===== src/rtl/fft_stage_controller_pkg.sv =====
// Shared constants, FSM encoding and butterfly address helpers
// for the in-place radix-2 DIT FFT stage controller.
package fft_stage_controller_pkg;

    localparam int N          = 32;
    localparam int LOG2N      = 5;
    localparam int ADDR_W     = LOG2N;
    localparam int RD_LATENCY = 1;
    localparam int BF_LATENCY = 3;
    localparam int WB_DELAY   = RD_LATENCY + BF_LATENCY;
    localparam int DATA_W     = 16;
    localparam int K_W        = LOG2N - 1;
    localparam int TW_W       = 4;
    localparam int STG_W      = 3;
    localparam int CNT_W      = 3;

    typedef enum logic [1:0] {
        IDLE   = 2'd0,
        ISSUE  = 2'd1,
        DRAIN  = 2'd2,
        FINISH = 2'd3
    } fsm_t;

    // Upper leg: insert a zero bit at position s of k.
    function automatic logic [ADDR_W-1:0] bf_addr_a(
        input logic [K_W-1:0]   k,
        input logic [STG_W-1:0] s
    );
        logic [ADDR_W-1:0] kk;
        logic [ADDR_W-1:0] mask;
        kk   = {1'b0, k};
        mask = (ADDR_W'(1) << s) - ADDR_W'(1);
        return ((kk & ~mask) << 1) | (kk & mask);
    endfunction

    function automatic logic [ADDR_W-1:0] bf_span(
        input logic [STG_W-1:0] s
    );
        return ADDR_W'(1) << s;
    endfunction

    function automatic logic [TW_W-1:0] bf_twiddle(
        input logic [K_W-1:0]   k,
        input logic [STG_W-1:0] s
    );
        logic [ADDR_W-1:0] kk;
        logic [ADDR_W-1:0] mask;
        logic [ADDR_W-1:0] tw;
        kk   = {1'b0, k};
        mask = (ADDR_W'(1) << s) - ADDR_W'(1);
        tw   = (kk & mask) << (STG_W'(LOG2N - 1) - s);
        return tw[TW_W-1:0];
    endfunction

endpackage


===== src/rtl/fft_stage_controller_wb_delay.sv =====
// Fixed-depth shift register carrying {valid, addr_a, addr_b}
// from read issue to butterfly write-back.
module fft_wb_delay #(
    parameter int DEPTH = 4,
    parameter int AW    = 5
) (
    input  logic          clk,
    input  logic          rst,
    input  logic          in_valid,
    input  logic [AW-1:0] in_addr_a,
    input  logic [AW-1:0] in_addr_b,
    output logic          out_valid,
    output logic [AW-1:0] out_addr_a,
    output logic [AW-1:0] out_addr_b
);

    logic [DEPTH-1:0]         v_q;
    logic [DEPTH-1:0][AW-1:0] a_q;
    logic [DEPTH-1:0][AW-1:0] b_q;

    always_ff @(posedge clk) begin
        if (rst) begin
            v_q <= '0;
            a_q <= '0;
            b_q <= '0;
        end else begin
            v_q <= {v_q[DEPTH-2:0], in_valid};
            a_q <= {a_q[DEPTH-2:0], in_addr_a};
            b_q <= {b_q[DEPTH-2:0], in_addr_b};
        end
    end

    assign out_valid  = v_q[DEPTH-1];
    assign out_addr_a = a_q[DEPTH-1];
    assign out_addr_b = b_q[DEPTH-1];

endmodule


===== src/rtl/fft_stage_controller.sv =====
// Sequences butterflies through all stages of an in-place DIT FFT,
// with a drain barrier so each stage reads only written-back data.
module fft_stage_controller
    import fft_stage_controller_pkg::*;
(
    input  logic              clk,
    input  logic              rst,
    input  logic              start,
    output logic              rd_en,
    output logic [ADDR_W-1:0] rd_addr_a,
    output logic [ADDR_W-1:0] rd_addr_b,
    output logic [TW_W-1:0]   twiddle_num,
    output logic              wr_en,
    output logic [ADDR_W-1:0] wr_addr_a,
    output logic [ADDR_W-1:0] wr_addr_b,
    output logic [STG_W-1:0]  stage,
    output logic              busy,
    output logic              done
);

    fsm_t             state_q, state_d;
    logic [K_W-1:0]   k_q, k_d;
    logic [STG_W-1:0] stg_q, stg_d;
    logic [CNT_W-1:0] cnt_q, cnt_d;

    always_ff @(posedge clk) begin
        if (rst) begin
            state_q <= IDLE;
            k_q     <= '0;
            stg_q   <= '0;
            cnt_q   <= '0;
        end else begin
            state_q <= state_d;
            k_q     <= k_d;
            stg_q   <= stg_d;
            cnt_q   <= cnt_d;
        end
    end

    always_comb begin
        state_d = state_q;
        k_d     = k_q;
        stg_d   = stg_q;
        cnt_d   = cnt_q;
        unique case (state_q)
            IDLE: begin
                if (start) begin
                    state_d = ISSUE;
                    k_d     = '0;
                    stg_d   = '0;
                end
            end
            ISSUE: begin
                if (k_q == K_W'(N / 2 - 1)) begin
                    state_d = DRAIN;
                    cnt_d   = '0;
                end else begin
                    k_d = k_q + K_W'(1);
                end
            end
            DRAIN: begin
                // Hold reads off until the last write of this stage lands.
                if (cnt_q == CNT_W'(WB_DELAY - 1)) begin
                    if (stg_q == STG_W'(LOG2N - 1)) begin
                        state_d = FINISH;
                    end else begin
                        state_d = ISSUE;
                        stg_d   = stg_q + STG_W'(1);
                        k_d     = '0;
                    end
                end else begin
                    cnt_d = cnt_q + CNT_W'(1);
                end
            end
            FINISH: state_d = IDLE;
            default: state_d = IDLE;
        endcase
    end

    logic issuing;
    assign issuing = (state_q == ISSUE);

    always_ff @(posedge clk) begin
        if (rst) begin
            rd_en       <= 1'b0;
            rd_addr_a   <= '0;
            rd_addr_b   <= '0;
            twiddle_num <= '0;
            stage       <= '0;
            busy        <= 1'b0;
            done        <= 1'b0;
        end else begin
            rd_en       <= issuing;
            rd_addr_a   <= issuing ? bf_addr_a(k_q, stg_q) : '0;
            rd_addr_b   <= issuing ? bf_addr_a(k_q, stg_q) + bf_span(stg_q) : '0;
            twiddle_num <= issuing ? bf_twiddle(k_q, stg_q) : '0;
            stage       <= stg_q;
            busy        <= issuing || (state_q == DRAIN);
            done        <= (state_q == FINISH);
        end
    end

    fft_wb_delay #(
        .DEPTH (WB_DELAY),
        .AW    (ADDR_W)
    ) u_wb_delay (
        .clk        (clk),
        .rst        (rst),
        .in_valid   (rd_en),
        .in_addr_a  (rd_addr_a),
        .in_addr_b  (rd_addr_b),
        .out_valid  (wr_en),
        .out_addr_a (wr_addr_a),
        .out_addr_b (wr_addr_b)
    );

endmodule


===== config.mk =====
export PLATFORM = ihp-sg13g2
export DESIGN_NAME = fft_stage_controller
export DESIGN_NICKNAME = d
export VERILOG_FILES = /design/src/rtl/fft_stage_controller_pkg.sv /design/src/rtl/fft_stage_controller_wb_delay.sv /design/src/rtl/fft_stage_controller.sv
export SDC_FILE = /design/constraint.sdc
export NUM_CORES = 1
export LEC_CHECK = 0
export ABC_CLOCK_PERIOD_IN_PS = 1900
export BUFFER_PORTS_ARGS = -buffer_cell sg13g2_buf_2
export CORE_ASPECT_RATIO = 1.75
export CORE_UTILIZATION = 60
export DETAILED_ROUTE_END_ITERATION = 12
export GPL_TIMING_DRIVEN = 0
export PLACE_DENSITY = 0.95
export SLEW_MARGIN = 0
export SYNTH_ARGS = -nofsm -noshare
export SYNTH_HDL_FRONTEND = slang
export SYNTH_SLANG_ARGS = --single-unit

===== constraint.sdc =====
create_clock -name clk -period 1.9 [get_ports clk]
set_clock_uncertainty 0.1 [all_clocks]
set_input_delay 0.19 -clock clk [delete_from_list [all_inputs] [get_ports clk]]
set_output_delay 0.19 -clock clk [all_outputs]
set_load 0.005 [all_outputs]

==> results of run 1 <==
[synth_stat cells]
cell and count:
a21o_1 3, nand3_1 4, nand4_1 2, buf_2 7, xor2_1 1, xnor2_1 1
or2_1 3, a22oi_1 7, and4_1 1, tiehi 1, nand2_1 11, dfrbpq_1 76
nor2_1 19, nor3_1 6, o21ai_1 11, a221oi_1 4, or4_1 1, mux2_1 2
nor2b_1 47, nor2b_2 2, nand2b_1 4, inv_1 10, nand3b_1 1, nand2_2 1
a21oi_1 14, buf_1 18, and2_1 4, buf_8 2
[flip-flops by register name, indices dropped and copies added, names as in the netlist, 4 cells and up]
| register | flops |
|---|---|
| twiddle_num | 4 |
| u_wb_delay.v_q | 4 |
| u_wb_delay.out_addr_b | 5 |
| rd_addr_b | 5 |
| u_wb_delay.out_addr_a | 5 |
| u_wb_delay.a_q | 15 |
| k_q | 4 |
| u_wb_delay.b_q | 15 |
| rd_addr_a | 5 |
[through the flow]
| step | power (mW) | instances | cell area, µm² | setup slack [ps] | util |
|---|---|---|---|---|---|
| 6_report | 3.296 | 405 | 6775 | 512.3 | 0.7831 |
| 5_1_grt | 3.385 | 405 | 6775 | 410.0 | 0.7831 |
| 4_1_cts | 3.307 | 405 | 6775 | 503.7 | 0.7831 |
| 3_5_place_dp | 2.280 | 384 | 6361 | 514.7 | 0.7353 |
| 3_3_place_gp | 2.272 | 370 | 6260 | 766.7 | 0.7236 |
| 2_1_floorplan | 2.255 | 338 | 5969 | 926.7 | - |
[layout make-up]
| type | count | area [µm²] | share of cell area |
|---|---|---|---|
| timing repair buffer | 46 | 391.9 | 0.05785 |
| inverter | 10 | 54.43 | 0.008034 |
| sequential | 76 | 3723 | 0.5495 |
| tie | 76 | 551.6 | 0.08141 |
| buffer | 27 | 241.3 | 0.03562 |
| multi-input combinational | 149 | 1399 | 0.2065 |
| clock buffer | 17 | 391.9 | 0.05785 |
| clock inverter | 4 | 21.77 | 0.003214 |
[power by group through the flow]
stage          sequential [mW]  combinational, mW  clock [mW]
5_1_grt                   2.18             0.0925        1.11
3_5_place_dp              2.20             0.0774           0
4_1_cts                   2.18             0.0779        1.05
3_3_place_gp              2.20             0.0691           0
6_report                  2.18             0.0822        1.03
2_1_floorplan             2.20             0.0532           0
[how the worst max path moves through the flow]
stage | startpoint | to | slack, ps | depth (start not counted)
global route | state_q[0] | rd_addr_b[3] | 410 | 7
detailed placement | state_q[0] | rd_addr_b[3] | 510 | 7
CTS | state_q[0] | rd_addr_b[3] | 500 | 7
floorplan | state_q[0] | cnt_q[1] | 930 | 5
finish | state_q[0] | cnt_q[1] | 510 | 6
global placement | stg_q[2] | stg_q[0] | 770 | 5
[cell families after synthesis]
kind of cell	synth area share
simple gates	0.1722
flops	0.6863
compound gates	0.07353
buf+inv	0.05452
xor+xnor	0.005351
mux	0.006689
other cells	0.001338
[placed cells by master (no fill, tap or decap), types with 2 or more instances in the layout]
cell / count
a21o_1: 3
or2_1: 3
a221oi_1: 4
buf_1: 32
nor2b_1: 47
nor2_1: 19
o21ai_1: 11
nand2_1: 11
nor2b_2: 2
buf_8: 18
nor3_1: 6
a21oi_1: 14
inv_1: 14
nand3_1: 4
tiehi: 76
and2_1: 4
buf_2: 39
a22oi_1: 7
mux2_1: 2
nand4_1: 2
nand2b_1: 4
dfrbpq_1: 76
[per-layer routing]
layer	part of all wire	GRT usage	up-vias
Metal5	0	0	-
Metal4	0.11	0.01259	0
Metal3	0.28	0.08085	136
Metal2	0.61	0.2444	867
Metal1	-	-	1118
[critical path: cells and delay by family, from the launching register on]
family | cells | cell delay, ps
buffers and inverters | 2 | 230
and+or+nand+nor | 3 | 600
AOI/OAI and AO/OA | 1 | 150
DFF | 1 | 190
==> metrics.md, run 1 <==
| Metric | Value |
|---|---|
| Outcome | `finished, violations left` |
| Failing checks | `fanout limit` |
| Power share of the combinational group | `0.025` |
| Worst Reg2Reg Path Length in Cells | `6` |
| I/O pin cnt | `34` |
| Initial antenna violation count | `0` |
| Vias per cell | `5.237` |
| Unique masters post-synth | `28` |
| Gate Count Post-Synth | `about 260` |
| Cell at the slowest stage of the critical path | `nand4_1` |
| Share of cells above drive strength 1 | `0.1506` |
| Dominant cells by area after synthesis | `dfrbpq_1 (69%), nor2b_1 (7.9%), nor2_1 (2.5%), buf_1 (2.4%), a21oi_1 (2.3%)` |
| Sw power | `454.2 µW` |
| Worst Path Required | `2010 ps` |
| #FFs+latches synth | `76` |
| Remaining DRCs | `0` |
| TritonCTS clock tree | `built` |
| Area of the core | `8651 µm²` |
| Crit-path max cell delay | `320 ps` |
| DRT iter0 DRCs | `147` |
| Worst Hold Launch | `rst` |
| RSZ-0062 raised after global routing | `no` |
| P_leak | `roughly 160 nW` |
| Seq/Total Area, Yosys | `0.6863` |
| Hold depth | `3` |
| Final Slew Violations | `0` |
| R2r endpoint | `cnt_q[1]` |
| Port-buffer cells | `32` |
| Tcrit/Tclk final | `0.7304` |
| # setup viols final | `0` |
| Wirelength, routed | `9106 µm` |
| H-Tree Depth | `4` |
| First-pass GRT wire length | `about 14000 µm` |
| P per Cell Area | `486.5 nW/µm²` |
| Vias in the first global route | `2037` |
| Min Tclk post-route | `1388 ps` |
| Clock Tree Buf Depth | `2` |
| FMAX | `0.7206 GHz` |
| Std-Cell Rows | `32` |
| Antenna viol nets, final | `0` |
| Total track usage | `0.08019` |
| Internal power | `between 2 and 3 mW` |
| Synth area leader | `dfrbpq_1` |
| Startpoint class of the critical path | `flip-flop` |
| Hold Worst Slack | `24.71 ps` |
| Clk slew on worst S/H paths | `30 ps` |
| Arr. time, crit path | `1500 ps` |
| CTS Buf Count | `17` |
| Hold Fails Final Rpt | `0` |
| FF-to-FF Start | `state_q[0]` |
| Worst-margin pin slew | `308.5 ps` |
| Synth-to-layout area growth | `24.88%` |
| Hold Path Sink | `k_q[1]` |
| CTS root buffer | `buf_4` |
| Die Area | `17190 µm²` |
| Tap cell count | `0` |
| Setup CP Type | `reg -> reg` |
| Max VDD drop | `roughly 3.2 mV` |
| Min-delay worst type | `in -> reg` |
| Crit end category | `flip-flop` |
| Clock share of power | `0.313` |
| Post-layout net count | `406` |
| Slew margin rel. | `0.8770` |
| Initial Util | `0.6271` |
| Die width | `between 100 and 150 µm` |
| Mean Syn Cell Area | `between 20 and 25 µm²` |
| Pin count of the biggest net entering global routing | `17` |
| Detailed-route via count | `2121` |
| Resize count post-CTS | `0` |
| Synth top area share | `0.6863` |
| Metal3 WL | `2594 µm` |
| Hpwl dp | `between 6000 and 7000 µm` |
| DR pass1 iterations | `4` |
| Setup TNS | `0 ps` |
| Pins over their fanout limit | `1` |
| N_diodes | `0` |
| WL Metal2 | `between 5000 and 6000 µm` |
| Post CTS Setup Buffer Count | `0` |
| Worst-skew pair later-pin latency | `330 ps` |
| Cts hold-fix bufs | `0` |
| Die height | `about 160 µm` |
| Sequential share of power | `0.662` |
| Filler cells | `approximately 320` |
| Metal4 WL | `between 900 and 1000 µm` |
| Per-cell routed wire length | `22.48 µm` |
| Crit path max fanout | `8` |
| GPL Wtd Cong | `between 0.4 and 0.5` |
| Netlist Area Pre-Place | `5425 µm²` |
| CTS sink cnt | `76` |
| Sw Share | `0.1378` |
| Max cap viols | `0` |
| Worst-path cell chain | `buf_8, buf_1, nor2b_2, nand4_1, a22oi_1, nor2_1` |
| Reg-to-reg setup timing slack | `510 ps` |
| Overflow after GRT | `0` |
| Warnings, synthesis | `1` |
(Power assumes the default switching activity.)
==> run 2, diff against run 1 <==
--- a/config.mk
+++ b/config.mk
@@ -5,13 +5,13 @@
 export SDC_FILE = /design/constraint.sdc
 export NUM_CORES = 1
 export LEC_CHECK = 0
-export ABC_CLOCK_PERIOD_IN_PS = 1900
+export ABC_CLOCK_PERIOD_IN_PS = 1350
 export BUFFER_PORTS_ARGS = -buffer_cell sg13g2_buf_2
 export CORE_ASPECT_RATIO = 1.75
-export CORE_UTILIZATION = 60
+export CORE_UTILIZATION = 57
 export DETAILED_ROUTE_END_ITERATION = 12
 export GPL_TIMING_DRIVEN = 0
-export PLACE_DENSITY = 0.95
+export PLACE_DENSITY = 0.91
 export SLEW_MARGIN = 0
 export SYNTH_ARGS = -nofsm -noshare
 export SYNTH_HDL_FRONTEND = slang
==> constraint.sdc (replaced) <==
create_clock -name clk -period 1.35 [get_ports clk]
set_clock_uncertainty 0.1 [all_clocks]
set_input_delay 0.135 -clock clk [delete_from_list [all_inputs] [get_ports clk]]
set_output_delay 0.135 -clock clk [all_outputs]
set_load 0.005 [all_outputs]
==> metrics.md, run 2 (synthesis results as in run 1) <==
| Metric | Value |
|---|---|
| Outcome | `finished, violations left` |
| Failing checks | `fanout limit` |
| Vias in the first global route | `around 2000` |
| Max VDD drop | `roughly 4.6 mV` |
| Hold depth | `1` |
| Filler cells | `around 370` |
| Post-layout net count | `a little over 400` |
| Crit end category | `flip-flop` |
| Tap cell count | `0` |
| I/O pin cnt | `34` |
| Slew margin rel. | `0.9074` |
| Die height | `164.1 µm` |
| Worst-skew pair later-pin latency | `between 300 and 400 ps` |
| Detailed-route via count | `2066` |
| Clk slew on worst S/H paths | `30 ps` |
| Worst-margin pin slew | `~230 ps` |
| Std-Cell Rows | `33` |
| Pins over their fanout limit | `1` |
| Regs by FF count | `u_wb_delay.a_q x15, u_wb_delay.b_q x15` |
| H-Tree Depth | `4` |
| Final Slew Violations | `0` |
| Utilization after layout | `0.7461` |
| CTS Buf Count | `17` |
| TritonCTS clock tree | `built` |
| Port-buffer cells | `32` |
| Max cap viols | `0` |
| Most frequent cells in the layout | `dfrbpq_1 (76), tiehi (76), nor2b_1 (47)` |
| FF-to-FF Start | `stg_q[2]` |
| DR pass1 iterations | `4` |
| Arr. time, crit path | `1350 ps` |
| DRT iter0 DRCs | `180` |
| Synth-to-layout area growth | `25.99%` |
| Tcrit/Tclk final | `0.9341` |
| RSZ-0062 raised after global routing | `no` |
| Setup CP Type | `reg -> reg` |
| Worst Reg2Reg Path Length in Cells | `5` |
| FMAX | `0.7930 GHz` |
| Vias per cell | `5.051` |
| Hpwl dp | `approximately 6900 µm` |
| P_leak | `190.1 nW` |
| P per Cell Area | `678.5 nW/µm²` |
| GPL Wtd Cong | `0.4734` |
| Share of cells above drive strength 1 | `0.1589` |
| N_diodes | `0` |
| Area of the core | `9161 µm²` |
| Overflow after GRT | `0` |
| Cell area after layout | `6835 µm²` |
| Die Area | `around 18000 µm²` |
| Placed instance area | `6361 µm²` |
| Hold Fails Final Rpt | `0` |
| Total track usage | `0.07624` |
| Initial antenna violation count | `0` |
| Wirelength, routed | `8899 µm` |
| Min-delay worst type | `reg -> reg` |
| Clock Tree Buf Depth | `2` |
| Startpoint class of the critical path | `flip-flop` |
| Worst Hold Launch | `u_wb_delay.a_q[13]` |
| Remaining DRCs | `0` |
| CTS root buffer | `buf_4` |
| Worst Path Required | `1440 ps` |
| Min Tclk post-route | `1261 ps` |
| First-pass GRT wire length | `~14000 µm` |
| Crit path max fanout | `6` |
| # setup viols final | `0` |
| Initial Util | `0.5922` |
| R2r endpoint | `stg_q[1]` |
| Reg-to-reg setup timing slack | `90 ps` |
| Antenna viol nets, final | `0` |
| Die width | `108.7 µm` |
| Per-cell routed wire length | `21.76 µm` |
| CTS sink cnt | `76` |
| Pin count of the biggest net entering global routing | `17` |
| Hold Path Sink | `u_wb_delay.out_addr_a[3]` |
[run 2: changes by cell type in the layout (fill, tap and decap cells not counted)]
cell           change
dlygate4sd3_1      +2
buf_2              +3
buf_1              -2
buf_4              +1
[run 2: final cells by class]
class / count / area, µm² / area share
clock inverter: 4 / 21.77 / 0.003186
timing repair buffer: 50 / 451.8 / 0.06610
clock buffer: 17 / 391.9 / 0.05734
tie: 76 / 551.6 / 0.08070
sequential: 76 / 3723 / 0.5447
multi-input combinational: 149 / 1399 / 0.2047
inverter: 10 / 54.43 / 0.007964
buffer: 27 / 241.3 / 0.03531
[run 2: routing by layer]
metal   share of wire  wire length [µm]  vias to the layer above  global-route usage
Metal5              0                 0                        -                   0
Metal4          0.088               787                        0             0.01217
Metal3           0.28              2489                       96             0.07659
Metal2           0.63              5621                      846              0.2445
Metal1              -                 -                     1124                   -
[run 2: critical path: stages (launching register included)]
cell and delay [ps]:
dfrbpq_1 240, nor2b_2 190, and2_1 140, buf_2 130, o21ai_1 160, a221oi_1 160
[run 2: how the worst max path moves through the flow]
stage                          start                        to  slack, ps  cells after the start
final                       stg_q[2]                  stg_q[1]         90                      5
after global routing             rst  u_wb_delay.out_addr_b[4]         20                      7
after CTS                 state_q[0]              rd_addr_b[3]         20                      7
after detailed placement  state_q[0]              rd_addr_b[3]        -30                      7
after global placement      stg_q[2]                  stg_q[0]        210                      5
after floorplan           state_q[0]                  cnt_q[1]        380                      5
[run 2: per-stage QoR]
step	setup WS (ps)	cells	hold WS (ps)	setup TNS, ps	total power [mW]
floorplan	376.7	338	146.4	0	3.174
detailed placement	-29.70	384	149.5	-54.09	3.209
CTS	22.79	409	151.5	0	4.661
finish	88.97	409	157.3	0	4.638
global route	19.49	409	158.6	0	4.761
global placement	209.1	370	147.5	0	3.197
[run 2: what timing repair did]
item	4_1_cts	5_1_grt
endpoints found under the hold margin	3	0
gates resized for setup	0	2
hold buffers	2	0
endpoints found under the setup margin	3	4
pin swaps	1	0
setup buffers	2	0
[run 2: where the power goes]
part	switching, mW	internal, mW
logic	0.0820	0.0386
clock network	0.547	0.900
registers	0.00415	3.07
==> run 3, diff against run 2 <==
--- a/config.mk
+++ b/config.mk
@@ -5,13 +5,14 @@
 export SDC_FILE = /design/constraint.sdc
 export NUM_CORES = 1
 export LEC_CHECK = 0
+export ABC_AREA = 1
 export ABC_CLOCK_PERIOD_IN_PS = 1350
 export BUFFER_PORTS_ARGS = -buffer_cell sg13g2_buf_2
 export CORE_ASPECT_RATIO = 1.75
-export CORE_UTILIZATION = 57
+export CORE_UTILIZATION = 56
 export DETAILED_ROUTE_END_ITERATION = 12
 export GPL_TIMING_DRIVEN = 0
-export PLACE_DENSITY = 0.91
+export PLACE_DENSITY = 0.9
 export SLEW_MARGIN = 0
 export SYNTH_ARGS = -nofsm -noshare
 export SYNTH_HDL_FRONTEND = slang
==> metrics.md, run 3 <==
| Metric | Value |
|---|---|
| Highest Signal Layer | `Metal5` |
| Mux contribution to synthesized area | `0` |
| XOR/XNOR share of the synthesized area | `0.005431` |
| Power share of the combinational group | `0.061` |
| Commonest cells in the netlist | `dfrbpq_1 (76), nor2b_1 (45), nand2_1 (20)` |
| Share of cells above drive strength 1 | `0.1800` |
| Max cap viols | `0` |
| Die Area | `17880 µm²` |
| Min-delay worst type | `in -> reg` |
| Internal power | `4.140 mW` |
| Pin count of the biggest net entering global routing | `17` |
| Synth area leader | `dfrbpq_1` |
| Wirelength, routed | `between 8000 and 9000 µm` |
| Mean Syn Cell Area | `20.72 µm²` |
| Synth top area share | `0.6966` |
| Post-layout net count | `~400` |
| Worst-path cell chain | `buf_8, buf_1, nor3_2, inv_1, nor2_2, nor2_2, nand2_2, nand2_1, a21oi_2` |
| Arr. time, crit path | `1370 ps` |
| Tcrit/Tclk final | `0.9396` |
| CTS root buffer | `buf_4` |
| H-Tree Depth | `4` |
| Antenna viol nets, final | `0` |
| Initial Util | `0.5835` |
| Hold Fails Final Rpt | `0` |
| First-pass GRT wire length | `approximately 13000 µm` |
| Placed instance area | `6254 µm²` |
| N_diodes | `0` |
| Compound-cell area share of the yosys netlist | `0.05360` |
| CTS sink cnt | `76` |
| TritonCTS clock tree | `built` |
| Pins over their fanout limit | `1` |
| Clock share of power | `0.296` |
| CTS Buf Count | `17` |
| Clk slew on worst S/H paths | `30 ps` |
| Worst-skew pair later-pin latency | `330 ps` |
| DR pass1 iterations | `4` |
| DRT iter0 DRCs | `94` |
| Warnings, synthesis | `1` |
| Max VDD drop | `~10 mV` |
| Sw Share | `0.1582` |
| #FFs+latches synth | `between 70 and 80` |
| Cell at the slowest stage of the critical path | `dfrbpq_1` |
| Seq/Total Area, Yosys | `0.6966` |
| RSZ-0062 raised after global routing | `no` |
| P per Cell Area | `733.0 nW/µm²` |
| Remaining DRCs | `0` |
| Count leader, synth | `dfrbpq_1` |
| GPL Wtd Cong | `between 0.4 and 0.5` |
| Crit path max fanout | `8` |
| Final Slew Violations | `0` |
| Worst Path Required | `1450 ps` |
| Metal4 WL | `762 µm` |
| Vias per cell | `4.925` |
| Synth-to-layout area growth | `25.53%` |
| Netlist Area Pre-Place | `5345 µm²` |
| Regs by FF count | `u_wb_delay.a_q x15, u_wb_delay.b_q x15` |
| Die height | `164.2 µm` |
| Total track usage | `0.06934` |
| Per-cell routed wire length | `20.42 µm` |
| Crit-path max cell delay | `190 ps` |
| # setup viols final | `0` |
| Combinational family with the most area after synthesis | `simple AND/OR/NAND/NOR gates` |
| Crit end category | `flip-flop` |
| Failing checks | `fanout limit` |
| Gate Count Post-Synth | `approximately 260` |
| Startpoint class of the critical path | `flip-flop` |
| Hpwl dp | `between 6000 and 7000 µm` |
| Clock Tree Buf Depth | `2` |
| Slew margin rel. | `0.9172` |
| Setup CP Type | `reg -> reg` |
| WL Metal2 | `4990 µm` |
| I/O pin cnt | `34` |
| Metal3 WL | `2415 µm` |
| Most frequent CP cell | `nor2_2` |
| Die width | `108.9 µm` |
| Detailed-route via count | `1970` |
| Sequential share of power | `0.643` |
| Dominant cells by area after synthesis | `dfrbpq_1 (70%), nor2b_1 (7.6%), a21oi_1 (3.1%), nand2_1 (2.7%), buf_1 (2.2%)` |
| Setup TNS | `0 ps` |
| Worst-margin pin slew | `207.5 ps` |
| Vias in the first global route | `1909` |
| Std-Cell Rows | `33` |
| Min Tclk post-route | `1268 ps` |
| Simple-gate share of the synthesized area | `0.1857` |
| Most frequent cells in the layout | `dfrbpq_1 (76), tiehi (76), nor2b_1 (45)` |
| Sw power | `777.9 µW` |
| Main synth FF type | `dfrbpq_1` |
| Initial antenna violation count | `0` |
| Outcome | `finished, violations left` |
| Area of the core | `just over 9000 µm²` |
| Overflow after GRT | `0` |
| Port-buffer cells | `33` |
| Tap cell count | `0` |
| FMAX | `0.7884 GHz` |
| P_leak | `between 150 and 200 nW` |
| Cell area after layout | `roughly 6700 µm²` |
| Unique masters post-synth | `24` |
[run 3: logic make-up (layout without fill, tap and decap cells)]
family	count (synthesis)	count (layout)
flip-flops	76	76
AO/OA/AOI/OAI	30	30
AND/OR/NAND/NOR	111	111
other	1	76
buffers and inverters	38	105
XOR/XNOR	2	2
[run 3: critical path, delay by kind of cell (launching register included)]
family / cells / cell delay, ps
simple gates: 5 / 490
buf+inv: 3 / 310
flops: 1 / 190
compound gates: 1 / 60
[run 3: routing by layer]
layer / vias to the layer above / track usage
Metal5: - / 0
Metal1: 1077 / -
Metal2: 797 / 0.2185
Metal3: 94 / 0.07263
Metal4: 2 / 0.01079
[run 3: metrics by stage]
step,hold slack (ps),power (mW),cells,utilization,setup WS [ps]
3_3_place_gp,147.9,3.460,366,0.6756,256.0
3_5_place_dp,149.5,3.480,375,0.6827,84.25
4_1_cts,27.57,4.933,397,0.7296,55.63
6_report,30.26,4.918,400,0.7324,81.58
5_1_grt,21.88,5.065,400,0.7324,26.23
2_1_floorplan,97.13,3.392,333,-,396.7
[run 3: power groups by stage]
stage / clock network (mW) / registers [mW] / logic, mW
floorplan: 0 / 3.19 / 0.204
global placement: 0 / 3.19 / 0.271
detailed placement: 0 / 3.19 / 0.288
CTS: 1.48 / 3.16 / 0.292
global route: 1.57 / 3.16 / 0.336
finish: 1.45 / 3.16 / 0.302
[run 3: final timing paths]
check | cells past startpoint | slack (ps) | start | end
min | 4 | 30 | start | state_q[0]
min reg2reg | 1 | 150 | u_wb_delay.a_q[8] | u_wb_delay.a_q[13]
max | 9 | 80 | stg_q[0] | stg_q[0]
max reg2reg | 9 | 80 | stg_q[0] | stg_q[0]
[run 3: layout make-up]
cell class                      instances  area (µm²)
Sequential cell                        76        3723
Clock buffer                           17       391.9
Timing Repair Buffer                   46       404.6
Inverter                               19       121.6
Multi-Input combinational cell        143        1308
Tie cell                               76       551.6
Buffer                                 19       186.9
Clock inverter                          4       21.77
Fill cell                             382        2451
[run 3: what timing repair did]
item,CTS,global route
resized for setup,0,1
setup buffers,0,3
endpoints found under the setup margin,0,6
endpoints found under the hold margin,10,0
hold buffers,1,0
